## config.mk

```make
export PLATFORM = ihp-sg13g2
export DESIGN_NAME = serial_subtractor
export DESIGN_NICKNAME = d
export VERILOG_FILES = /design/src/rtl/serial_subtractor.sv
export SDC_FILE = /design/constraint.sdc
export NUM_CORES = 1
export LEC_CHECK = 0
export BUFFER_PORTS_ARGS = -buffer_cell sg13g2_buf_4
export CAP_MARGIN = 5
export CORE_MARGIN = 24
export CORE_UTILIZATION = 48
export CTS_BUF_LIST = sg13g2_buf_16
export CTS_CLUSTER_DIAMETER = 50
export DETAILED_ROUTE_END_ITERATION = 10
export PLACE_DENSITY = 0.79
export SLEW_MARGIN = 20
export SYNTH_ARGS = -nofsm -noshare
export SYNTH_HDL_FRONTEND = slang
export SYNTH_SLANG_ARGS = --single-unit
```

## constraint.sdc

```tcl
create_clock -name Clk -period 1 [get_ports Clk]
set_clock_uncertainty 0.15 [all_clocks]
set_input_delay 0.05 -clock Clk [delete_from_list [all_inputs] [get_ports Clk]]
set_output_delay 0.05 -clock Clk [all_outputs]
set_load 0.03 [all_outputs]
```

## src/rtl/serial_subtractor.sv

```systemverilog
// serial_subtractor: bit-serial unsigned subtractor, Diff = A - B, LSB first.
// One bit operation per clock with a registered borrow, Start/Busy/Done handshake.
// Ports:
//   Clk     rising-edge clock
//   Rst_n   synchronous active-low reset
//   Start   request, sampled only while idle
//   A, B    minuend / subtrahend, captured on the accepting edge
//   Busy    high while bit operations are in progress
//   Done    one-cycle pulse, Diff/Borrow valid from this cycle
//   Diff    (A - B) mod 2^WIDTH, held until the next completed transaction
//   Borrow  1 iff A < B (unsigned)
module serial_subtractor #(
    parameter int unsigned WIDTH = 4
) (
    input  logic             Clk,
    input  logic             Rst_n,
    input  logic             Start,
    input  logic [WIDTH-1:0] A,
    input  logic [WIDTH-1:0] B,
    output logic             Busy,
    output logic             Done,
    output logic [WIDTH-1:0] Diff,
    output logic             Borrow
);

    localparam int unsigned CW = $clog2(WIDTH + 1);

    localparam logic [1:0] ST_IDLE = 2'd0;
    localparam logic [1:0] ST_RUN  = 2'd1;
    localparam logic [1:0] ST_DONE = 2'd2;

    logic [1:0]       state_q, state_d;
    logic [WIDTH-1:0] sa_q, sa_d;
    logic [WIDTH-1:0] sb_q, sb_d;
    logic [WIDTH-1:0] sd_q, sd_d;
    logic [CW-1:0]    cnt_q, cnt_d;
    logic             bw_q, bw_d;
    logic [WIDTH-1:0] diff_q, diff_d;
    logic             borrow_q, borrow_d;

    logic bit_a, bit_b, bit_d;

    always_comb begin
        state_d  = state_q;
        sa_d     = sa_q;
        sb_d     = sb_q;
        sd_d     = sd_q;
        cnt_d    = cnt_q;
        bw_d     = bw_q;
        diff_d   = diff_q;
        borrow_d = borrow_q;
        bit_a    = sa_q[0];
        bit_b    = sb_q[0];
        bit_d    = bit_a ^ bit_b ^ bw_q;

        case (state_q)
            ST_IDLE: begin
                if (Start) begin
                    sa_d    = A;
                    sb_d    = B;
                    sd_d    = '0;
                    cnt_d   = '0;
                    bw_d    = 1'b0;
                    state_d = ST_RUN;
                end
            end
            ST_RUN: begin
                // Borrow out of one full-subtractor cell
                bw_d  = (~bit_a & bit_b) | (~(bit_a ^ bit_b) & bw_q);
                sa_d  = sa_q >> 1;
                sb_d  = sb_q >> 1;
                sd_d  = {bit_d, sd_q[WIDTH-1:1]};
                cnt_d = cnt_q + CW'(1);
                if (cnt_q == CW'(WIDTH - 1)) begin
                    // Final bit: publish the fully shifted result
                    diff_d   = sd_d;
                    borrow_d = bw_d;
                    state_d  = ST_DONE;
                end
            end
            ST_DONE: begin
                state_d = ST_IDLE;
            end
            default: begin
                state_d = ST_IDLE;
            end
        endcase
    end

    always_ff @(posedge Clk) begin
        if (!Rst_n) begin
            state_q  <= ST_IDLE;
            sa_q     <= '0;
            sb_q     <= '0;
            sd_q     <= '0;
            cnt_q    <= '0;
            bw_q     <= 1'b0;
            diff_q   <= '0;
            borrow_q <= 1'b0;
        end else begin
            state_q  <= state_d;
            sa_q     <= sa_d;
            sb_q     <= sb_d;
            sd_q     <= sd_d;
            cnt_q    <= cnt_d;
            bw_q     <= bw_d;
            diff_q   <= diff_d;
            borrow_q <= borrow_d;
        end
    end

    // Decodes of the state register only; no input-to-output path
    assign Busy   = (state_q == ST_RUN);
    assign Done   = (state_q == ST_DONE);
    assign Diff   = diff_q;
    assign Borrow = borrow_q;

endmodule

```

After elaboration in Yosys (flattened, before gate mapping)
Index checks and enable logic that the tools add are counted. W data, S select, Z words.

Bits in registers: 23. Input bits: 11. Output and inout port bits: 7. Word-level logic and storage cells: 39.

$add $sub $neg: 1. Equality and inequality tests: 5. Mux-type cells: 13. Bitwise operators: 7. Reduce and logical (&&, ||, !) cells: 5.

Operators with widths (count): $pmux W4 S2 (3); $mux W4 (3); $pmux W3 S2 (1); $reduce_and A2 Y1 (3); $mux W2 (2); $pmux W2 S2 (1); $add A3 B1 Y3 const B (1); $eq A3 B2 Y1 const B (1); $mux W3 (1); $and A1 B1 Y1 (2); $eq A2 B1 Y1 const B (1); $eq A2 B2 Y1 const B (1); $logic_not A2 Y1 (1); $ne A2 B1 Y1 const B (1); $ne A2 B2 Y1 const B (1); $not A1 Y1 (2); $pmux W1 S2 (1); $reduce_bool A2 Y1 (1); $xor A1 B1 Y1 (2); $mux W1 (1); $or A1 B1 Y1 (1).

Logic depth before layout (Yosys ltp)
Gate-level depths: netlist (run 1).

Word-level depth: 5. Mapped depth: 6. Gate-level depth less buffers: 4.

Worst setup path before layout (run 1)
No wires, ideal clock.

Path kind: register -> register. Start point: register state_q[0]. End point: register borrow_q, in the netlist Borrow. Setup time: 0.117 ns. Data arrival time: 0.769 ns. Data required time: 0.733 ns. Slack: -0.036 ns. Cell stages (with the launch flop): 5. Path buffers: 0. Clock period less this slack: 1.036 ns. Cells stage by stage: dfrbpq_1 > nand2b_2 > nor3_2 > mux2_1 > and2_1.

Word-level cells in the longest chain between the ends: 2.

RTL lines: start, declared (line 32) `logic [1:0] state_q, state_d;`; start signal, assigned (line 101) `state_q <= state_d;`; $eq A2 B1 Y1 (line 56) `case (state_q)`; $reduce_and A2 Y1 (no source line); end signal, assigned (line 108) `borrow_q <= borrow_d;`; end, declared (line 39) `logic borrow_q, borrow_d;`.

Every way passes these cells. A chain may end at the register's enable or synchronous reset.

Final worst setup path (run 1)
Start point: register state_q[0]. End point: register sb_q[0].

Word-level cells in the longest chain between the ends: 3. Elaborated cells between the ends (all ways): 6. Those cells by class: 2 x eq/ne; 1 x mux; 3 x reduce/logical.

RTL lines: $eq A2 B1 Y1 or $logic_not A2 Y1 (tied branches) (line 56); $reduce_bool A2 Y1 (no source line) or $ne A2 B2 Y1 (tied branches); $reduce_and A2 Y1 (no source line); end signal, assigned (line 94) `sb_q <= '0;`; end signal, assigned (line 103) `sb_q <= sb_d;`; end, declared (line 34) `logic [WIDTH-1:0] sb_q, sb_d;`.

Several ways; a longest one is shown, not always the timed one.

==> results.py, run 1 <==
metrics = {
    "run_status": {
        "outcome": "finished with violations",
        "violations": "setup timing",
    },
    "synth": {
        "ys_warn_count": 1,
        "synth.distinct_cells": 22,
        "ys_seq_area_share_pct": 55.2,
        "avgSynthCellArea_sq_um": 19.7,
        "synth_area_sq_mm": 0.00195,
        "netlist_instances": 99,
        "synth-seq-cells": 22,
    },
    "worst_setup_path": {
        "crit_slowest_cell": "dfrbpq_2",
        "start_kind": "register",
        "r2r_cells": 4,
        "r2r_end": "sb_q[0]",
        "end_kind": "register",
        "r2r-start": "state_q[0]",
        "worstSetupPathType": "reg -> reg",
        "crit_arrival_ps": 870,
        "cp_cell_sequence": "o21ai_1 -> buf_8 -> mux2_1 -> and2_1",
        "r2r_setup_slack_ps": -3,
        "required_ps": 870,
        "slowest_delay_ps": 190,
        "crit_fanout": 7,
    },
    "final_layout": {
        "final_layout_size_suffix_gt1_share_pct": 22.9,
        "syn2layout_area_growth_pct": 41.6,
        "antennaDiodeCount": 0,
        "layout.cells.non_filler": 157,
        "nNetsFinal": 167,
    },
    "timing": {
        "slew_viol_final": 0,
        "max_slew.worst_pin.slew_ps": 187,
        "period_minus_slack_ps": 1000,
        "postLayoutSetupSlackWorst_ps": -2.79,
        "relSlewSlack_pct": 92.6,
        "finalHoldViolCount": 0,
        "rsz0062_at_grt": "true",
        "fanout_violations": 0,
        "final.period_utilization_pct": 100,
        "finalSetupViolCount": 4,
        "timing.fmax_ghz": 0.997,
    },
    "worst_hold_path": {
        "hold_depth": 3,
        "hp-class": "in -> reg",
        "min_to": "Borrow",
        "hold_start": "Rst_n",
    },
    "global_routing": {
        "track_usage_pct": 3.88,
        "overflow": 0,
        "antenna_found_initial": 0,
        "grt_max_degree": 9,
        "first_global_vias": 845,
        "metal4_usage_pct": 0,
        "use_metal3_pct": 5.33,
        "grt_util_metal2_pct": 10.9,
        "grt_pass1_wl_microns": 5270,
        "grt-busiest-layer": "Metal2",
    },
    "placement": {
        "dpl.cell_count": 145,
        "port_buffers": 17,
        "gp_congestion": 0.476,
        "dpl.hpwl_microns": 2540,
    },
    "clock_network": {
        "insertion_delay_ps": 130,
        "cts-htree-levels": 2,
        "cts_tree": "done",
        "cts-root-buf": "buf_16",
        "cts_sinks": 22,
        "clock_path_buffers": 2,
        "cts_buffers": 5,
        "clk_pin_slew_ps": 20,
    },
    "run": {
        "maxCapViolCount": 0,
    },
    "floorplan": {
        "rows": 16,
        "die_h_microns": 112,
        "tap_cells": 0,
        "start_util_pct": 51.0,
        "die_area_sq_mm": 0.0125,
        "core_area_sq_mm": 0.00383,
        "die_w_microns": 112,
        "boundaryPins": 18,
    },
    "drt": {
        "drt_pre_antenna_iters": 3,
        "viasPerCell": 4.85,
        "wl_per_cell_microns": 20.6,
        "post-route-drc-count": 0,
        "wirelength_microns": 3240,
        "drt-initial-drc-count": 31,
        "num_vias": 761,
        "antenna_left": 0,
    },
    "power_and_ir_drop": {
        "powerDensity_mw_per_mm2": 879,
        "pwr-share-clk_pct": 41.3,
        "switching_share_pct": 14.7,
        "p_switching_uw": 356,
        "leakage_nw": 89.5,
        "pwr-share-comb_pct": 7.3,
        "ir_drop_mv": 7.02,
        "power_mw": 2.43,
        "p_int_mw": 2.08,
        "seq_power_share_pct": 51.4,
    },
}
## sequential cells by signal, indices dropped and copies added, names as in the netlist
| register | count |
|---|---|
| Borrow | 1 |
| Diff | 4 |
| bw_q | 1 |
| cnt_q | 3 |
| sa_q | 4 |
| sb_q | 4 |
| sd_q | 3 |
| state_q | 2 |
## cells by family (layout without fill, tap and decap cells)
kind of cell              Yosys count  after routing  share of synthesized area (%)
AOI/OAI and AO/OA                  14             14                           7.41
xor gates and xnor gates            2              2                           1.49
buffers and inverters               8             45                           2.97
DFF                                22             22                           55.2
muxes                              17             17                           15.9
other                               1             22                          0.371
and+or+nand+nor                    35             35                           16.7
## power by group through the flow
| stage | clock, mW | combinational (mW) | sequential [mW] |
|---|---|---|---|
| 4_1_cts | 1.02 | 0.176 | 1.25 |
| 6_report | 1.01 | 0.177 | 1.25 |
| 2_1_floorplan | 0 | 0.109 | 1.25 |
| 3_5_place_dp | 0 | 0.165 | 1.26 |
| 3_3_place_gp | 0 | 0.161 | 1.26 |
| 5_1_grt | 1.06 | 0.193 | 1.25 |
## critical path, delay by kind of cell, from the launching register on
kind | cells | cell delay [ps]
AO/OA/AOI/OAI | 1 | 170
buffers and inverters | 1 | 140
flip-flops | 1 | 190
multiplexers | 1 | 160
AND/OR/NAND/NOR | 1 | 70
## through the flow
stage / util [%] / setup TNS, ps / cell area, sq um / setup WS [ps] / hold WS [ps]
3_5_place_dp: 64.3 / -52.9 / 2460 / -17.7 / 80.3
6_report: 72.2 / -6.33 / 2770 / -2.79 / 42.2
4_1_cts: 72.2 / -29.4 / 2770 / -8.17 / 40.3
3_3_place_gp: 64.3 / 0 / 2460 / 3.75 / 70.9
2_1_floorplan: - / -53.0 / 2120 / -13.3 / -12.6
5_1_grt: 72.2 / -578 / 2770 / -63.3 / 67.2
## how the worst max path moves through the flow
stage,startpoint,end,slack (ps),depth (start not counted)
global placement,state_q[1],sa_q[0],4,5
global route,state_q[0],sb_q[0],-60,4
detailed placement,state_q[1],sa_q[0],-20,5
floorplan,cnt_q[2],Borrow,-10,4
finish,state_q[0],sb_q[0],-3,4
CTS,state_q[0],sb_q[0],-8,4
## placed cells by master, fill, tap and decap left out, drive strengths merged
| cell type | instances |
|---|---|
| a21o | 1 |
| a21oi | 1 |
| a22oi | 8 |
| and2 | 11 |
| and3 | 1 |
| buf | 36 |
| dfrbpq | 22 |
| dlygate4sd3 | 3 |
| inv | 6 |
| mux2 | 17 |
| nand2 | 2 |
| nand2b | 5 |
| nand3 | 1 |
| nor2 | 4 |
| nor2b | 10 |
| nor3 | 1 |
| o21ai | 4 |
| tiehi | 22 |
| xnor2 | 2 |
## cells in the mapped netlist
cell	instances	area share [%]
a21o_1	1	0.65
a21oi_1	1	0.46
a22oi_1	8	4.4
and2_1	11	5.1
and3_1	1	0.65
buf_1	2	0.74
buf_2	3	1.4
dfrbpq_1	22	55
inv_1	3	0.84
mux2_1	16	15
mux2_2	1	1.0
nand2_1	1	0.37
nand2_2	1	0.56
nand2b_1	4	1.9
nand2b_2	1	0.74
nand3_1	1	0.46
nor2_1	4	1.5
nor2b_1	10	4.6
nor3_2	1	0.84
o21ai_1	4	1.9
tiehi	1	0.37
xnor2_1	2	1.5
## area by class of cell
| type | instances | area (sq um) |
|---|---|---|
| flip-flops and latches | 22 | 1090 |
| fillers | 174 | 1070 |
| multi-input cells | 68 | 811 |
| repair buffers | 34 | 450 |
| clock buffers | 5 | 227 |
| tie cells | 22 | 160 |
| inverters | 3 | 18.1 |
| clock inverters | 3 | 16.3 |
## metal layers
layer | up-vias | routed length, microns
Metal1 | 452 | -
Metal4 | 0 | 0
Metal2 | 309 | 2080
Metal5 | - | 0
Metal3 | 0 | 1150
## repair_timing
| action | CTS | global route |
|---|---|---|
| endpoints found under the setup margin | 10 | 19 |
| hold endpoints to repair | 4 | 0 |
| hold buffers | 3 | 0 |
| pin swaps | 1 | 7 |
| setup buffers | 1 | 1 |
| resized for setup | 2 | 1 |
Power figures use the tool's default switching activity.
==> run 2: changes to the inputs <==
--- a/config.mk
+++ b/config.mk
@@ -12,7 +12,7 @@
 export CTS_BUF_LIST = sg13g2_buf_16
 export CTS_CLUSTER_DIAMETER = 50
 export DETAILED_ROUTE_END_ITERATION = 10
-export PLACE_DENSITY = 0.79
+export PLACE_DENSITY = 0.76
 export SLEW_MARGIN = 20
 export SYNTH_ARGS = -nofsm -noshare
 export SYNTH_HDL_FRONTEND = slang
==> constraint.sdc (replaced) <==
create_clock -name Clk -period 1.1 [get_ports Clk]
set_clock_uncertainty 0.15 [all_clocks]
set_input_delay 0.055 -clock Clk [delete_from_list [all_inputs] [get_ports Clk]]
set_output_delay 0.055 -clock Clk [all_outputs]
set_load 0.03 [all_outputs]
==> results.py, run 2 (synthesis results as in run 1) <==
metrics = {
    "timing": {
        "period_minus_slack_ps": 1070,
        "final.period_utilization_pct": 97.0,
        "finalSetupViolCount": 0,
        "setup_tns_ps": 0,
        "holdWs_ps": 71.5,
        "rsz0062_at_grt": "false",
        "slew_viol_final": 0,
        "max_slew.worst_pin.slew_ps": 138,
        "relSlewSlack_pct": 94.5,
        "finalHoldViolCount": 0,
        "timing.fmax_ghz": 0.937,
        "fanout_violations": 0,
    },
    "global_routing": {
        "overflow": 0,
        "grt-busiest-layer": "Metal2",
        "metal4_usage_pct": 0,
        "track_usage_pct": 3.74,
        "first_global_vias": 862,
        "grt_max_degree": 9,
        "grt_pass1_wl_microns": 5030,
        "antenna_found_initial": 0,
        "grt_util_metal2_pct": 9.82,
        "use_metal3_pct": 5.65,
    },
    "final_layout": {
        "syn2layout_area_growth_pct": 39.5,
        "final_layout_size_suffix_gt1_share_pct": 19.4,
        "antennaDiodeCount": 0,
        "final_cell_mix": "dfrbpq_1, tiehi, buf_4",
        "nNetsFinal": 166,
    },
    "worst_setup_path": {
        "start_kind": "register",
        "crit_arrival_ps": 940,
        "worstSetupPathType": "reg -> reg",
        "required_ps": 970,
        "crit_fanout": 7,
        "end_kind": "register",
    },
    "drt": {
        "wirelength_microns": 3100,
        "route.metal3.wl_microns": 1270,
        "drt-initial-drc-count": 21,
        "wl_per_cell_microns": 20.0,
        "drt_pre_antenna_iters": 4,
        "post-route-drc-count": 0,
        "viasPerCell": 5.06,
        "wl_metal4_microns": 47,
        "antenna_left": 0,
        "num_vias": 785,
        "wl_metal2_microns": 1790,
    },
    "clock_network": {
        "cts_buffers": 5,
        "cts_sinks": 22,
        "cts-root-buf": "buf_16",
        "cts_tree": "done",
        "clk_pin_slew_ps": 20,
        "clock_path_buffers": 2,
        "insertion_delay_ps": 130,
        "cts-htree-levels": 2,
    },
    "power_and_ir_drop": {
        "ir_drop_mv": 4.50,
        "leakage_nw": 90.9,
        "power_mw": 2.20,
        "powerDensity_mw_per_mm2": 808,
    },
    "run": {
        "maxCapViolCount": 0,
    },
    "floorplan": {
        "core_area_sq_mm": 0.00383,
        "tap_cells": 0,
        "rows": 16,
        "die_w_microns": 112,
        "die_h_microns": 112,
        "die_area_sq_mm": 0.0125,
        "start_util_pct": 51.0,
        "boundaryPins": 18,
    },
    "placement": {
        "gp_congestion": 0.478,
        "dpl.hpwl_microns": 2470,
        "port_buffers": 17,
    },
    "run_status": {
        "outcome": "finished clean",
    },
    "worst_hold_path": {
        "hp-class": "in -> reg",
    },
}
[run 2: cell types whose count changed in the layout (fill, tap and decap cells not counted), sizes merged]
cell / delta
inv: -1
buf: -1
[run 2: final timing paths]
path | from | end | slack, ps | cells after the start
setup / recovery | state_q[1] | sa_q[2] | 30 | 5
hold / removal | Start | sb_q[3] | 70 | 4
setup reg to reg | state_q[1] | sa_q[2] | 30 | 5
hold reg to reg | Diff[3] | Diff[3] | 150 | 2
[run 2: worst max-delay path, stage by stage (launching register included)]
cell and delay (ps):
dfrbpq_1 220, nand2b_1 120, buf_8 100, mux2_1 160
mux2_1 130, and2_1 80
[run 2: layout make-up]
cell class / instances / area, sq um
Timing Repair Buffer: 33 / 423
Clock buffer: 5 / 227
Inverter: 3 / 16.3
Tie cell: 22 / 160
Sequential cell: 22 / 1080
Clock inverter: 2 / 10.9
Multi-Input combinational cell: 68 / 811
Fill cell: 170 / 1110
[run 2: stage by stage]
stage	worst slack (ps)	instances	area, sq um	util (%)
2_1_floorplan	63.6	120	2110	-
3_3_place_gp	68.9	142	2400	62.7
3_5_place_dp	30.5	142	2400	62.7
4_1_cts	24.1	152	2690	70.2
5_1_grt	4.16	155	2730	71.1
6_report	32.8	155	2730	71.1
[run 2: timing repair]
action	CTS	global route
endpoints found under the setup margin	0	8
hold endpoints to repair	5	0
hold buffers	3	0
setup buffers	0	3
resized for setup	0	2
[run 2: report_power, final]
| group | switching, mW | internal (mW) |
|---|---|---|
| logic | 0.0644 | 0.0943 |
| clock network | 0.243 | 0.666 |
| registers | 0.0130 | 1.12 |
[run 2: layer usage]
metal | up-vias | part of all wire, %
Metal5 | - | 0
Metal4 | 0 | 1.5
Metal3 | 11 | 41
Metal1 | 443 | -
Metal2 | 331 | 58
==> run 3: changes to the inputs <==
--- a/config.mk
+++ b/config.mk
@@ -12,7 +12,7 @@
 export CTS_BUF_LIST = sg13g2_buf_16
 export CTS_CLUSTER_DIAMETER = 50
 export DETAILED_ROUTE_END_ITERATION = 10
-export PLACE_DENSITY = 0.76
+export PLACE_DENSITY_LB_ADDON = 0.2
 export SLEW_MARGIN = 20
 export SYNTH_ARGS = -nofsm -noshare
 export SYNTH_HDL_FRONTEND = slang
==> results.py, run 3 (synthesis results as in run 1) <==
metrics = {
    "global_routing": {
        "grt_pass1_wl_microns": 5180,
        "overflow": 0,
        "antenna_found_initial": 0,
        "first_global_vias": 857,
        "track_usage_pct": 3.90,
        "grt_max_degree": 9,
    },
    "clock_network": {
        "cts_buffers": 5,
        "clock_path_buffers": 2,
        "cts-root-buf": "buf_16",
        "cts_sinks": 22,
        "clk_pin_slew_ps": 20,
        "insertion_delay_ps": 130,
        "cts_tree": "done",
        "cts-htree-levels": 2,
    },
    "placement": {
        "dpl.hpwl_microns": 2440,
        "placed_cell_area_sq_mm": 0.00242,
        "port_buffers": 17,
        "gp_congestion": 0.478,
    },
    "floorplan": {
        "boundaryPins": 18,
        "core_area_sq_mm": 0.00383,
        "tap_cells": 0,
        "die_area_sq_mm": 0.0125,
        "rows": 16,
        "die_h_microns": 112,
        "start_util_pct": 51.0,
        "die_w_microns": 112,
    },
    "worst_hold_path": {
        "min_to": "sa_q[3]",
        "hold_depth": 4,
        "hp-class": "in -> reg",
        "hold_start": "Start",
    },
    "final_layout": {
        "nNetsFinal": 166,
        "design_area_sq_mm": 0.00274,
        "final_layout_size_suffix_gt1_share_pct": 19.4,
        "syn2layout_area_growth_pct": 40.1,
        "final_cell_mix": "dfrbpq_1, tiehi, buf_4",
        "antennaDiodeCount": 0,
    },
    "power_and_ir_drop": {
        "ir_drop_mv": 6.12,
        "switching_share_pct": 14.6,
        "p_int_mw": 1.88,
        "leakage_nw": 93.4,
        "pwr-share-clk_pct": 41.5,
        "p_switching_uw": 322,
        "pwr-share-comb_pct": 6.9,
        "seq_power_share_pct": 51.5,
        "powerDensity_mw_per_mm2": 804,
    },
    "drt": {
        "route.metal3.wl_microns": 1180,
        "wirelength_microns": 3040,
        "routed.top_layer": "Metal4",
        "wl_per_cell_microns": 19.6,
        "post-route-drc-count": 0,
        "wl_metal2_microns": 1860,
        "drt-initial-drc-count": 14,
        "viasPerCell": 4.69,
        "num_vias": 727,
        "drt_pre_antenna_iters": 3,
        "antenna_left": 0,
        "wl_metal4_microns": 3,
    },
    "worst_setup_path": {
        "r2r-start": "state_q[1]",
        "r2r_end": "sa_q[2]",
        "end_kind": "register",
        "crit_arrival_ps": 910,
        "r2r_setup_slack_ps": 60,
        "worstSetupPathType": "reg -> reg",
        "start_kind": "register",
        "crit_fanout": 5,
        "required_ps": 970,
        "r2r_cells": 5,
    },
    "timing": {
        "finalHoldViolCount": 0,
        "setup_tns_ps": 0,
        "max_slew.worst_pin.slew_ps": 150,
        "timing.fmax_ghz": 0.960,
        "fanout_violations": 0,
        "finalSetupViolCount": 0,
        "slew_viol_final": 0,
        "final.period_utilization_pct": 94.7,
        "period_minus_slack_ps": 1040,
        "relSlewSlack_pct": 94.0,
    },
    "run": {
        "maxCapViolCount": 0,
    },
    "run_status": {
        "outcome": "finished clean",
    },
}
[run 3: per-stage QoR]
stage | hold WS, ps | util, % | setup WS, ps | power, mW | cells
2_1_floorplan | -7.58 | - | 63.6 | 1.24 | 120
3_3_place_gp | 79.8 | 63.2 | 15.9 | 1.28 | 144
3_5_place_dp | 78.3 | 63.2 | 10.3 | 1.29 | 144
4_1_cts | 66.2 | 70.7 | 4.21 | 2.21 | 154
5_1_grt | 74.9 | 71.4 | -0.659 | 2.27 | 155
6_report | 69.7 | 71.4 | 58.8 | 2.20 | 155
[run 3: worst max-delay path by stage]
stage / from / to / slack (ps) / cells past startpoint
detailed placement: state_q[0] / Borrow / 10 / 4
floorplan: state_q[0] / Borrow / 60 / 4
CTS: state_q[0] / Borrow / 4 / 4
global route: state_q[1] / sa_q[2] / -0.7 / 5
finish: state_q[1] / sa_q[2] / 60 / 5
global placement: state_q[0] / Borrow / 20 / 4
[run 3: area by class of cell]
cell class	instances	area [sq um]
clock buffers	5	227
clock inverters	2	10.9
fillers	163	1090
inverters	3	16.3
multi-input cells	68	816
flip-flops and latches	22	1080
tie cells	22	160
repair buffers	33	430
[run 3: power by group through the flow]
stage               registers (mW)  logic (mW)  clock network [mW]
floorplan                     1.14      0.0981                   0
detailed placement            1.14       0.145                   0
global route                  1.14       0.170               0.965
finish                        1.13       0.153               0.913
CTS                           1.13       0.153               0.924
global placement              1.14       0.143                   0
[run 3: timing repair]
| item | in CTS | in global routing |
|---|---|---|
| setup buffers | 0 | 1 |
| endpoints found under the hold margin | 5 | 0 |
| endpoints found under the setup margin | 0 | 12 |
| hold buffers | 3 | 0 |
| resized for setup | 0 | 1 |
[run 3: worst max-delay path, stage by stage, from the launching register on]
cell	delay (ps)
dfrbpq_1	220
nand2b_2	130
buf_8	90
mux2_1	150
mux2_1	120
and2_1	70
[run 3: routing by layer]
metal	global-route usage, %	vias to the layer above
Metal3	5.65	2
Metal1	-	442
Metal2	10.5	283
Metal5	0	-
Metal4	0	0
